$ cat src/rtl/mem_lsu.sv
// Load/store unit: one outstanding memory transaction at a time.
// Misaligned accesses fault locally; loads abort after TIMEOUT cycles.
module mem_lsu #(
   parameter int TIMEOUT = 255
) (
   input  logic        clk,
   input  logic        rst_n,
   input  logic        req_valid,
   output logic        req_ready,
   input  logic        req_is_store,
   input  logic [63:0] req_addr,
   input  logic [63:0] req_wdata,
   input  logic [4:0]  req_rd,
   output logic        mem_req_valid,
   output logic        mem_we,
   output logic [63:0] mem_addr,
   output logic [63:0] mem_wdata,
   input  logic        mem_req_ready,
   input  logic        mem_rvalid,
   input  logic [63:0] mem_rdata,
   output logic        resp_valid,
   output logic [63:0] resp_data,
   output logic [4:0]  resp_rd,
   output logic        resp_err,
   input  logic        resp_ready
);

   typedef enum logic [1:0] {
      IDLE,
      ISSUE,
      WAIT,
      RESP
   } state_t;

   localparam logic [10:0] TO_LIMIT = 11'(TIMEOUT);

   state_t      state;
   state_t      state_nxt;
   logic [9:0]  cnt;
   logic [63:0] addr_q;
   logic [63:0] wdata_q;
   logic [63:0] rdata_q;
   logic [4:0]  rd_q;
   logic        we_q;
   logic        err_q;
   logic        misalign;
   logic        cnt_hit;

   assign misalign = (req_addr[2:0] != 3'd0);
   assign cnt_hit  = (({1'b0, cnt} + 11'd1) == TO_LIMIT);

   // Handshake outputs decode straight from the state register.
   assign req_ready     = (state == IDLE);
   assign mem_req_valid = (state == ISSUE);
   assign resp_valid    = (state == RESP);

   assign mem_we    = we_q;
   assign mem_addr  = addr_q;
   assign mem_wdata = wdata_q;
   assign resp_data = rdata_q;
   assign resp_rd   = rd_q;
   assign resp_err  = err_q;

   // State register.
   always_ff @(posedge clk or negedge rst_n) begin
      if (!rst_n) begin
         state <= IDLE;
      end else begin
         state <= state_nxt;
      end
   end

   // Next-state decode.
   always_comb begin
      state_nxt = state;
      unique case (state)
         IDLE: begin
            if (req_valid) begin
               state_nxt = misalign ? RESP : ISSUE;
            end
         end
         ISSUE: begin
            if (mem_req_ready) begin
               state_nxt = we_q ? RESP : WAIT;
            end
         end
         WAIT: begin
            if (mem_rvalid || cnt_hit) begin
               state_nxt = RESP;
            end
         end
         RESP: begin
            if (resp_ready) begin
               state_nxt = IDLE;
            end
         end
         default: state_nxt = IDLE;
      endcase
   end

   // Request capture, timeout counter and response payload.
   always_ff @(posedge clk or negedge rst_n) begin
      if (!rst_n) begin
         cnt     <= '0;
         addr_q  <= '0;
         wdata_q <= '0;
         rdata_q <= '0;
         rd_q    <= '0;
         we_q    <= 1'b0;
         err_q   <= 1'b0;
      end else begin
         unique case (state)
            IDLE: begin
               if (req_valid) begin
                  addr_q  <= req_addr;
                  wdata_q <= req_wdata;
                  we_q    <= req_is_store;
                  rd_q    <= req_rd;
                  rdata_q <= '0;
                  err_q   <= misalign;
               end
            end
            ISSUE: begin
               if (mem_req_ready) begin
                  cnt     <= '0;
                  rdata_q <= '0;
                  err_q   <= 1'b0;
               end
            end
            WAIT: begin
               if (mem_rvalid) begin
                  rdata_q <= mem_rdata;
                  err_q   <= 1'b0;
               end else begin
                  cnt <= cnt + 10'd1;
                  if (cnt_hit) begin
                     rdata_q <= '0;
                     err_q   <= 1'b1;
                  end
               end
            end
            RESP: begin
            end
            default: begin
            end
         endcase
      end
   end

endmodule

$ cat config.mk
export PLATFORM = asap7
export DESIGN_NAME = mem_lsu
export DESIGN_NICKNAME = d
export VERILOG_FILES = /design/src/rtl/mem_lsu.sv
export SDC_FILE = /design/constraint.sdc
export NUM_CORES = 1
export LEC_CHECK = 0
export BUFFER_PORTS_ARGS = -buffer_cell BUFx3_ASAP7_75t_R
export CAP_MARGIN = 20
export CORE_MARGIN = 1.2
export CORE_UTILIZATION = 40
export CORNER = TC
export CTS_CLUSTER_DIAMETER = 40
export DETAILED_ROUTE_END_ITERATION = 7
export GPL_TIMING_DRIVEN = 0
export MAX_ROUTING_LAYER = M5
export PLACE_DENSITY = 0.66
export SLEW_MARGIN = 10
export SYNTH_ARGS = -nofsm -noshare
export SYNTH_HDL_FRONTEND = slang
export SYNTH_SLANG_ARGS = --single-unit
$ cat constraint.sdc
# times in ps, capacitances in fF
create_clock -name clk -period 805 [get_ports clk]
set_clock_uncertainty 20 [all_clocks]
set_input_delay 40.25 -clock clk [delete_from_list [all_inputs] [get_ports clk]]
set_output_delay 40.25 -clock clk [all_outputs]
set_load 2 [all_outputs]
# Word level (Yosys, flattened, before mapping)

Index checks and enable logic that the tools add are counted.

Bits of input ports: 204
Register bits: 211
Logic and storage cells: 49
Output and inout bits: 202

Mux-type cells: 20
Equality and inequality tests: 10
Reductions and logical operators: 9
$add $sub $neg: 2

Operators by type and width:

| cell                                                  | count |
|---|---|
| 2-to-1 mux 64 bit                                     | 4 |
| one-hot mux 64 bit (3 select lines)                   | 1 |
| 2-to-1 mux 10 bit                                     | 2 |
| one-hot mux 10 bit (2 select lines)                   | 1 |
| adder 10 x 1 -> 11 bit, second input constant         | 1 |
| == test 11 x 8 -> 1 bit, second input constant        | 1 |
| adder 10 x 1 -> 10 bit, second input constant         | 1 |
| 2-to-1 mux 2 bit                                      | 5 |
| one-hot mux 2 bit (4 select lines)                    | 1 |
| AND reduction 4 bit                                   | 2 |
| inequality test 2 bit, second input constant          | 3 |
| nonzero test 3 bit                                    | 2 |
| 2-to-1 mux 1 bit                                      | 5 |
| == test 2 bit, second input constant                  | 2 |
| inequality test 2 x 1 -> 1 bit, second input constant | 2 |
| inequality test 3 bit, second input constant          | 1 |
| one-hot mux 1 bit (3 select lines)                    | 1 |
| AND reduction 3 bit                                   | 1 |
| == test 2 x 1 -> 1 bit, second input constant         | 1 |
| zero test 2 bit                                       | 1 |
| AND reduction 2 bit                                   | 1 |
| nonzero test 2 bit                                    | 1 |
| logical OR 1 bit                                      | 1 |

# Logic depth before layout (Yosys ltp)

Gate-level depths: netlist (run 1).

Depth in word-level cells: 5
Mapped depth: 7
Depth with buffers taken out: 4

# Worst setup path after synthesis (run 1)

No wires, ideal clock.

Kind: register to register
From: reg state[1]
To: reg rdata_q[10], in the netlist resp_data[10]
Slack: 524.3 ps
Stages on the path, launching flop included: 8
Buffers on the path: 3
Data arrival time: 233.8 ps
Required time: 758.1 ps
Clock period less this slack: 280.7 ps
Library setup time: 26.9 ps
Path through: DFFASRHQNx1 > BUFx3 > INVx1 > AND3x1 > BUFx3 > BUFx3 > AOI22x1 > OAI21x1

Word-level cells in the longest chain between the ends: 3
Elaborated cells between the ends (all ways): 9
Those cells by class: eq/ne: 5; mux: 1; reduce/logical: 3

RTL lines:

| element                                                 | RTL line | text |
|---|---|---|
| start: declaration                                      | 37       | `state_t state;` |
| start signal: assignment                                | 69       | `state <= state_nxt;` |
| == test 2 bit (tied with other cells)                   | 112      | `unique case (state)` |
| inequality test 3 bit (no line) (tied with other cells) | --       |  |
| AND reduction 4 bit (no line)                           | --       |  |
| end signal: assignment                                  | 132      | `rdata_q <= mem_rdata;` |
| end: declaration                                        | 42       | `logic [63:0] rdata_q;` |

Several ways; a longest one is shown, not always the timed one.
A chain may end at the register's enable or synchronous reset.

# Worst setup path after layout (run 1)

From: reg state[1]
To: reg rdata_q[51], in the netlist resp_data[51]

The elaborated chain is that of the path after synthesis.

==> results of run 1 <==
## power groups by stage
stage | logic (mW) | clock network (mW) | registers [mW]
after global placement | 0.858 | 0 | 0.622
after detailed placement | 0.864 | 0 | 0.622
after CTS | 0.992 | 0.270 | 0.617
final | 1.13 | 0.268 | 0.622
after global routing | 1.18 | 0.282 | 0.630
after floorplan | 0.547 | 0 | 0.609
## worst max-delay path, cell delays in order (launching register included)
cell and delay, ps:
DFFASRHQNx1 70, BUFx3 37, INVx1 19, AND3x1 28, BUFx3 32, BUFx3 42, AOI22x1 17, BUFx2 24
OAI21x1 7, BUFx2 21
## through the flow
step	util, %	power [mW]	hold slack, ps
floorplan	-	1.16	-0.913
global placement	54.5	1.48	35.9
detailed placement	54.7	1.49	36.4
CTS	64.0	1.88	-61.8
global route	72.7	2.10	-13.3
finish	72.7	2.02	-8.46
## path summary, 6_finish.rpt
kind | slack [ps] | startpoint | cells after the start | to
max in group asynchronous | 632 | rst_n | 8 | mem_wdata[42]
worst max-delay path | 461 | state[1] | 9 | resp_data[51]
worst min-delay path | -8 | req_wdata[57] | 5 | mem_wdata[57]
min in group asynchronous | 18 | rst_n | 6 | resp_data[12]
worst min register to register | 52 | resp_data[2] | 2 | resp_data[2]
worst max register to register | 461 | state[1] | 9 | resp_data[51]
## per-layer routing
layer / routed length [um] / vias up
M1: - / 5574
M2: 1530 / 7845
M3: 2320 / 1227
M4: 682 / 242
M5: 248 / 0
M6: 0 / 0
M7: 0 / -
## cell families (layout without fill, tap and decap cells)
family,after synthesis,after routing,share of synthesized area [%]
compound gates,285,285,22.1
buf+inv,267,1489,10.6
flops,211,211,56.3
simple gates,172,172,10.8
xor+xnor,2,2,0.226
other cells,1,211,0.0308
## area by class of cell
cell class | count | area, sq um
tap | 138 | 4.02
clock buffer | 46 | 6.90
timing repair buffer | 1176 | 92.6
tie | 211 | 9.23
inverter | 213 | 9.35
buffer | 54 | 5.70
sequential | 211 | 80.0
multi-input combinational | 459 | 46.9
fill | 1492 | 95.4
## registers in the layout, summed over array words and instances (netlist names)
name       flops
resp_data     64
cnt           10
state          2
resp_err       1
resp_rd        5
mem_wdata     64
mem_we         1
mem_addr      64
## synthesized netlist by cell type
cell,count,area share [%]
AND2x2,5,0.31
AND3x1,10,0.62
AND4x1,1,0.072
AND5x1,2,0.16
AO211x2,1,0.16
AO21x1,141,8.7
AO21x2,1,0.072
AO22x1,1,0.092
AO31x2,1,0.16
AOI21x1,2,0.16
AOI22x1,64,6.6
BUFx12f,5,0.92
BUFx2,21,1.1
BUFx3,21,1.3
BUFx6f,7,0.72
DFFASRHQNx1,211,56
INVx1,212,6.5
INVx3,1,0.051
NAND2x1,1,0.062
NOR2x1,139,8.6
NOR3x1,1,0.11
OA211x2,7,0.57
OA21x2,1,0.072
OA31x2,1,0.15
OAI21x1,65,5.3
OR2x2,3,0.18
OR3x1,6,0.37
OR3x2,1,0.072
OR5x1,3,0.25
TIEHIx1,1,0.031
XNOR2x2,1,0.11
XOR2x2,1,0.11
## timing repair
item	CTS	global route
hold buffers	350	419
hold endpoints to repair	294	162
setup buffers	0	0
==> impl_metrics.env, run 1 <==
export IMPL_maxSlewViolCount=0
export IMPL_path_clk_slew_ps=16
export IMPL_ant_nets=0
export IMPL_switching_share_pct=36.8
export IMPL_core_sq_um=350
export IMPL_fmax_mhz=2910
export IMPL_start_util_pct=40.6
export IMPL_first_pass_iters=5
export IMPL_grt_busiest_layer="M2"
export IMPL_nets=2556
export IMPL_diodes=0
export IMPL_powerDensity_nw_per_um2=7950
export IMPL_rows=69
export IMPL_finalCritPeriodShare_pct=42.7
export IMPL_synth_cell_type_count=32
export IMPL_drive_gt1_share_pct=54.9
export IMPL_grt_pass1_vias=12200
export IMPL_crit_path_end_kind="register"
export IMPL_irDropWorstVdd_uv=2000
export IMPL_final_setup_tns_ps=0
export IMPL_hpwl_um=2990
export IMPL_whs_ps=-8.46
export IMPL_gp_congestion=0.627
export IMPL_worstPathRequired_ps=862
export IMPL_worstSetupPathType="register to register"
export IMPL_ctsRootBufferMaster="BUFx4"
export IMPL_syn2layout_area_growth_pct=79.3
export IMPL_power_frac_comb_pct=56.0
export IMPL_routed_wl_um=4780
export IMPL_p_seq_share_pct=30.7
export IMPL_synthesis_instances=938
export IMPL_use_m3_pct=19.9
export IMPL_rsz0062_at_grt="no"
export IMPL_place_ws_ps=499
export IMPL_synth_seq_area_share_pct=56.3
export IMPL_cp_max_fo=10
export IMPL_status="finished with violations"
export IMPL_start_kind="register"
export IMPL_globalRoutem4Util_pct=5.49
export IMPL_switching_power_uw=745
export IMPL_clockBufferDepth=3
export IMPL_die_area_sq_um=451
export IMPL_io_buffer_count=405
export IMPL_ys_ff_latch=211
export IMPL_holdCritPathClass="input pin to register"
export IMPL_grt_ovfl_total=0
export IMPL_die_w_um=21.2
export IMPL_fin_ws_ps=461
export IMPL_violations="negative hold slack"
export IMPL_wl_per_cell_um=1.91
export IMPL_arrival_ps=401
export IMPL_synth_area_sq_um=142
export IMPL_final_cells=2508
export IMPL_routed_via_density=5.94
export IMPL_drv_cap=0
export IMPL_ioPinCount=406
export IMPL_fin_area_sq_um=255
export IMPL_tightest_slew_ps=155
export IMPL_die_y_um=21.2
export IMPL_post_route_min_period_ps=344
export IMPL_vias=14900
export IMPL_ys_warnings_count=1
export IMPL_grt_max_degree=87
export IMPL_cts_sinks=211
export IMPL_syn_area_per_cell_sq_um=0.151
export IMPL_htreeDepth=1
export IMPL_cts_buffers=26
export IMPL_clock_latency_ps=99
export IMPL_hold_viol=38
export IMPL_final_common_cell="BUFx2"
export IMPL_pwr_share_clk_pct=13.3
export IMPL_intPower_mw=1.28
export IMPL_use_m2_pct=23.8
export IMPL_grt_pass1_wl_um=6370
export IMPL_placed_cells=1693
export IMPL_relSlewSlack_pct=51.4
export IMPL_setup_viol=0
export IMPL_drc=0
export IMPL_leakage_nw=205
export IMPL_final_cell_mix="BUFx2, BUFx3, INVx1, DFFASRHQNx1, TIEHIx1"
export IMPL_track_usage_pct=14.0
export IMPL_place_area_sq_um=192
export IMPL_initialDrtViolationCount=277
export IMPL_cts_tree="done"
(Power assumes the default switching activity.)
==> run 2: changes to the inputs <==
Settings changed: PLACE_DENSITY 0.66 to 0.69.
Clock period 805 ps to 280 ps, I/O delays scaled along.
==> run 2 against run 1 <==
Compared with the run above:
- the run ends with negative hold slack, negative setup slack unresolved
- routed wire length grew 16%
- register-to-register slack lost 460 ps
- combinational power grew to 2.5 times the previous value
- first-iteration DRC count shrank 23%
- non-clock buffer count grew 22
- sequential power grew to 2.9 times the previous value
- cell count grew 0.84%
- critical endpoint is now mem_addr[11]
- highest routed layer unchanged
==> impl_metrics.env, run 2 (synthesis results as in run 1) <==
export IMPL_holdCritPathClass="input pin to register"
export IMPL_grt_pass1_wl_um=6400
export IMPL_die_w_um=21.2
export IMPL_die_area_sq_um=451
export IMPL_intPower_mw=3.35
export IMPL_crit_family="buffers and inverters"
export IMPL_finalCritPeriodShare_pct=100
export IMPL_r2r_start="state[0]"
export IMPL_grt_ovfl_total=0
export IMPL_leakage_nw=209
export IMPL_cpMaxStageDelayCell="DFFASRHQNx1"
export IMPL_switching_power_mw=2.10
export IMPL_start_util_pct=40.6
export IMPL_p_seq_share_pct=33.1
export IMPL_cp_max_fo=10
export IMPL_r2r_cells=7
export IMPL_cts_tree="done"
export IMPL_final_common_cell="BUFx2"
export IMPL_cts_sinks=211
export IMPL_powerDensity_nw_per_um2=21000
export IMPL_clockBufferDepth=3
export IMPL_rsz0062_at_grt="yes"
export IMPL_fin_ws_ps=-0.565
export IMPL_path_clk_slew_ps=18
export IMPL_final_cells=2529
export IMPL_drv_cap=0
export IMPL_first_pass_iters=5
export IMPL_gp_congestion=0.609
export IMPL_cts_buffers=26
export IMPL_maxSlewViolCount=0
export IMPL_path_buf_inv=4
export IMPL_worstPathRequired_ps=351
export IMPL_track_usage_pct=14.1
export IMPL_tightest_slew_ps=198
export IMPL_placed_cells=1694
export IMPL_io_buffer_count=405
export IMPL_syn2layout_area_growth_pct=82.7
export IMPL_violations="negative hold slack, negative setup slack"
export IMPL_cp_common_cell="BUFx6f"
export IMPL_ant_nets=0
export IMPL_arrival_ps=351
export IMPL_power_frac_comb_pct=52.3
export IMPL_nets=2578
export IMPL_start_kind="register"
export IMPL_r2r_slack_ps=-0.6
export IMPL_switching_share_pct=38.6
export IMPL_nFillCells=1287
export IMPL_vias=15800
export IMPL_critPathLaunch="state[0]"
export IMPL_routed_via_density=6.25
export IMPL_routed_wl_um=5550
export IMPL_cp_slowest_stage_delay_ps=58
export IMPL_hpwl_um=2980
export IMPL_clock_latency_ps=98
export IMPL_irDropWorstVdd_uv=5850
export IMPL_cp_depth=7
export IMPL_worstSetupPathType="register to register"
export IMPL_final_cell_mix="BUFx2, BUFx3, INVx1, DFFASRHQNx1, TIEHIx1"
export IMPL_core_sq_um=350
export IMPL_ioPinCount=406
export IMPL_die_y_um=21.2
export IMPL_drive_gt1_share_pct=55.4
export IMPL_htreeDepth=1
export IMPL_rows=69
export IMPL_pwr_share_clk_pct=14.6
export IMPL_wl_per_cell_um=2.19
export IMPL_setup_viol=1
export IMPL_whs_ps=-52.0
export IMPL_status="finished with violations"
export IMPL_drc=0
export IMPL_grt_max_degree=89
export IMPL_path_cells="BUFx6f, AND3x1, BUFx3, BUFx6f, BUFx4f, NOR2x1, AO21x1"
export IMPL_seq_area_sq_um=80.0
export IMPL_fmax_mhz=3560
export IMPL_r2r_end="mem_addr[11]"
export IMPL_diodes=0
export IMPL_hold_viol=152
export IMPL_grt_pass1_vias=12200
export IMPL_endpoint="mem_addr[11]"
export IMPL_multi_input_area_sq_um=47.1
export IMPL_crit_path_end_kind="register"
export IMPL_p_total_mw=5.45
export IMPL_initialDrtViolationCount=214
export IMPL_post_route_min_period_ps=281
export IMPL_ctsRootBufferMaster="BUFx4"
export IMPL_relSlewSlack_pct=38.0
## run 2: power by group through the flow
stage,combinational [mW],clock (mW),sequential (mW)
final,2.85,0.798,1.81
after global placement,2.46,0,1.79
after CTS,2.61,0.802,1.77
after floorplan,1.57,0,1.75
after detailed placement,2.49,0,1.79
after global routing,2.95,0.832,1.82
## run 2: stage by stage
| stage | setup WS, ps | cell area (sq um) | util, % | TNS (ps) |
|---|---|---|---|---|
| global route | -8.17 | 259 | 74.1 | -133 |
| CTS | -5.56 | 226 | 64.6 | -233 |
| detailed placement | -27.7 | 192 | 54.9 | -1727 |
| finish | -0.565 | 259 | 74.1 | -0.565 |
| global placement | -27.1 | 191 | 54.5 | -3503 |
| floorplan | -0.742 | 151 | - | -44.5 |
## run 2: tightest hold or removal path, cell delays in order
cell and delay (ps):
BUFx2 15, BUFx3 16, BUFx2 17, AO21x1 20
## run 2: final cells by class
type,count,area share [%]
Tie cell,211,3.56
Clock inverter,3,0.0843
Clock buffer,42,2.65
Sequential cell,211,30.8
Buffer,54,2.98
Timing Repair Buffer,1198,36.6
Tap cell,138,1.55
Multi-Input combinational cell,459,18.2
Inverter,213,3.62
## run 2: metal layers
layer  vias to the layer above  global-route usage (%)  wire length [um]  share of wire, %
M1                        5617                       -                 -                 -
M2                        8393                    23.5              1680                30
M3                        1521                    20.7              2780                50
M4                         266                    5.84               815                15
M5                           0                    3.43               270               4.9
M6                           0                       -                 0                 0
M7                           -                       -                 0                 0
## run 2: worst min path at each step
stage	slack, ps	start	cells after the start	to
after floorplan	-27	rst_n	0	cnt[0]
after global placement	16	mem_rdata[37]	3	resp_data[37]
after detailed placement	16	mem_rdata[47]	3	resp_data[47]
after CTS	-88	mem_rdata[27]	3	resp_data[27]
after global routing	-56	req_addr[9]	4	mem_addr[9]
final	-52	req_wdata[51]	4	mem_wdata[51]
## run 2: repair_timing
action                                  in CTS  in global routing
pin swaps                                    1                  2
gates cloned                                 0                  2
endpoints found under the setup margin     175                180
gates resized for setup                     33                 34
endpoints found under the hold margin      351                351
hold buffers                               350                425
setup buffers                                2                 11
==> run 3: changes to the inputs <==
Settings changed: ABC_AREA from default to 1.
==> run 3 against run 2 <==
Compared with the run above:
- register-to-register slack lost 44 ps
- global-route usage fell by 0.16 points
- via count is 4.8% lower
- final area is 0.22% lower
- core utilization increased by 2.0 points
- sequential power rose by 3%
- the flow still finishes with violations (negative hold slack, negative setup slack)
- sequential share of layout area up 0.069 points
- clock power decreased by 3%
==> impl_metrics.env, run 3 <==
export IMPL_status="finished with violations"
export IMPL_violations="negative hold slack, negative setup slack"
export IMPL_htreeDepth=1
export IMPL_cp_slowest_stage_delay_ps=75
export IMPL_nets=2601
export IMPL_hp_start="req_wdata[6]"
export IMPL_die_y_um=21.0
export IMPL_async_reset_ff_share_pct=100
export IMPL_cp_max_fo=10
export IMPL_start_util_pct=40.7
export IMPL_crit_path_end_kind="register"
export IMPL_netlist_top_cells_count="INVx1, DFFASRHQNx1, NOR2x1"
export IMPL_maxSlewViolCount=0
export IMPL_hold_path_end="mem_wdata[6]"
export IMPL_synthesis_instances=942
export IMPL_final_cell_mix="BUFx2, BUFx3, INVx1, DFFASRHQNx1, TIEHIx1"
export IMPL_crit_family="buffers and inverters"
export IMPL_final_cells=2549
export IMPL_die_w_um=21.0
export IMPL_track_usage_pct=14.0
export IMPL_clockBufferDepth=3
export IMPL_synthFlopType="DFFASRHQNx1"
export IMPL_core_sq_um=340
export IMPL_grt_pass1_wl_um=6110
export IMPL_rsz0062_at_grt="yes"
export IMPL_power_frac_comb_pct=52.2
export IMPL_routed_via_density=5.90
export IMPL_clock_latency_ps=99
export IMPL_r2r_cells=10
export IMPL_leakage_nw=209
export IMPL_ys_warnings_count=1
export IMPL_synth_area_leaders="DFFASRHQNx1, NOR2x1, AO21x1"
export IMPL_path_buf_inv=5
export IMPL_setup_viol=71
export IMPL_post_route_min_period_ps=325
export IMPL_initialDrtViolationCount=306
export IMPL_final_common_cell="BUFx2"
export IMPL_r2r_end="resp_data[38]"
export IMPL_intPower_mw=3.45
export IMPL_post_synth_top_count_cell="INVx1"
export IMPL_pwr_share_clk_pct=14.0
export IMPL_final_setup_tns_ps=-2597
export IMPL_r2r_slack_ps=-45
export IMPL_holdCritPathClass="input pin to register"
export IMPL_tightest_slew_ps=177
export IMPL_path_cells="INVx2, OR3x1, OAI21x1, BUFx2, NOR2x1, INVx2, NOR2x2, BUFx12f, BUFx12f, OAI21x1"
export IMPL_whs_ps=-51.4
export IMPL_yosysTopAreaCell="DFFASRHQNx1"
export IMPL_fin_ws_ps=-44.6
export IMPL_finalCritPeriodShare_pct=116
export IMPL_placed_cells=1695
export IMPL_cts_sinks=211
export IMPL_worstPathRequired_ps=336
export IMPL_grt_max_degree=86
export IMPL_synth_top_area_share_pct=57.9
export IMPL_ant_nets=0
export IMPL_routed_wl_um=5300
export IMPL_arrival_ps=381
export IMPL_synth_cell_type_count=26
export IMPL_switching_power_mw=2.09
export IMPL_fin_area_sq_um=259
export IMPL_powerDensity_nw_per_um2=21400
export IMPL_p_seq_share_pct=33.7
export IMPL_irDropWorstVdd_uv=5840
export IMPL_rows=68
export IMPL_syn2layout_area_growth_pct=87.2
export IMPL_utilization_pct=76.1
export IMPL_p_total_mw=5.54
export IMPL_synth_seq_area_share_pct=57.9
export IMPL_hold_viol=111
export IMPL_drv_cap=0
export IMPL_path_clk_slew_ps=16
export IMPL_diodes=0
export IMPL_ys_ff_latch=211
export IMPL_grt_pass1_vias=11800
export IMPL_cts_tree="done"
export IMPL_cpMaxStageDelayCell="DFFASRHQNx1"
export IMPL_cts_buffers=27
export IMPL_relSlewSlack_pct=44.8
export IMPL_grt_ovfl_total=0
export IMPL_gp_congestion=0.619
export IMPL_vias=15000
export IMPL_hpwl_um=2770
export IMPL_ctsRootBufferMaster="BUFx4"
export IMPL_r2r_start="state[1]"
export IMPL_worstSetupPathType="register to register"
export IMPL_drive_gt1_share_pct=55.3
export IMPL_ioPinCount=406
export IMPL_io_buffer_count=405
export IMPL_fmax_mhz=3080
export IMPL_hold_depth=4
export IMPL_start_kind="register"
export IMPL_drc=0
export IMPL_place_ws_ps=-84.5
export IMPL_first_pass_iters=4
export IMPL_die_area_sq_um=441
export IMPL_place_area_sq_um=188
export IMPL_synth_area_sq_um=138
export IMPL_wl_per_cell_um=2.08
export IMPL_syn_area_per_cell_sq_um=0.147
export IMPL_switching_share_pct=37.7
[run 3: timing repair]
item	CTS	global route
hold buffers	354	427
resized for setup	49	69
endpoints found under the hold margin	345	275
pin swaps	44	9
cloned	1	7
setup buffers	18	4
endpoints found under the setup margin	202	249
[run 3: tightest hold or removal path: cells and delay by family]
kind	cells	cell delay, ps
AO/OA/AOI/OAI	1	20
buffers and inverters	3	48
[run 3: power groups by stage]
stage | logic (mW) | registers (mW) | clock network [mW]
4_1_cts | 2.62 | 1.84 | 0.774
2_1_floorplan | 1.51 | 1.81 | 0
3_5_place_dp | 2.43 | 1.85 | 0
3_3_place_gp | 2.41 | 1.85 | 0
6_report | 2.89 | 1.87 | 0.778
5_1_grt | 3.00 | 1.89 | 0.810
[run 3: worst max-delay path by stage]
stage	cells past startpoint	startpoint	to
CTS	11	cnt[0]	resp_data[36]
finish	10	state[1]	resp_data[38]
floorplan	10	cnt[4]	resp_data[10]
detailed placement	10	cnt[4]	resp_data[47]
global placement	10	cnt[4]	resp_data[15]
global route	10	cnt[0]	resp_data[14]
[run 3: final cells by class]
class                      count  area [sq um]
fill                        1212          81.2
inverter                     218          9.67
buffer                        44          7.04
sequential                   211          80.0
clock buffer                  45          6.79
tie                          211          9.23
tap                          136          3.97
timing repair buffer        1216          97.4
multi-input combinational    468          44.7
[run 3: logic make-up after synthesis]
family / after synthesis / synth area share (%)
flip-flops: 211 / 57.9
AND/OR/NAND/NOR: 245 / 16.0
XOR/XNOR: 1 / 0.116
other: 1 / 0.0316
AO/OA/AOI/OAI: 222 / 15.9
buffers and inverters: 262 / 10.1
[run 3: metal layers]
metal | up-vias | routed length [um] | share of wire (%) | GRT usage (%)
M1 | 5515 | - | - | -
M2 | 7794 | 1480 | 28 | 22.1
M3 | 1392 | 2760 | 52 | 21.6
M4 | 340 | 686 | 13 | 4.54
M5 | 0 | 381 | 7.2 | 4.52
M6 | 0 | 0 | 0 | -
M7 | - | 0 | 0 | -
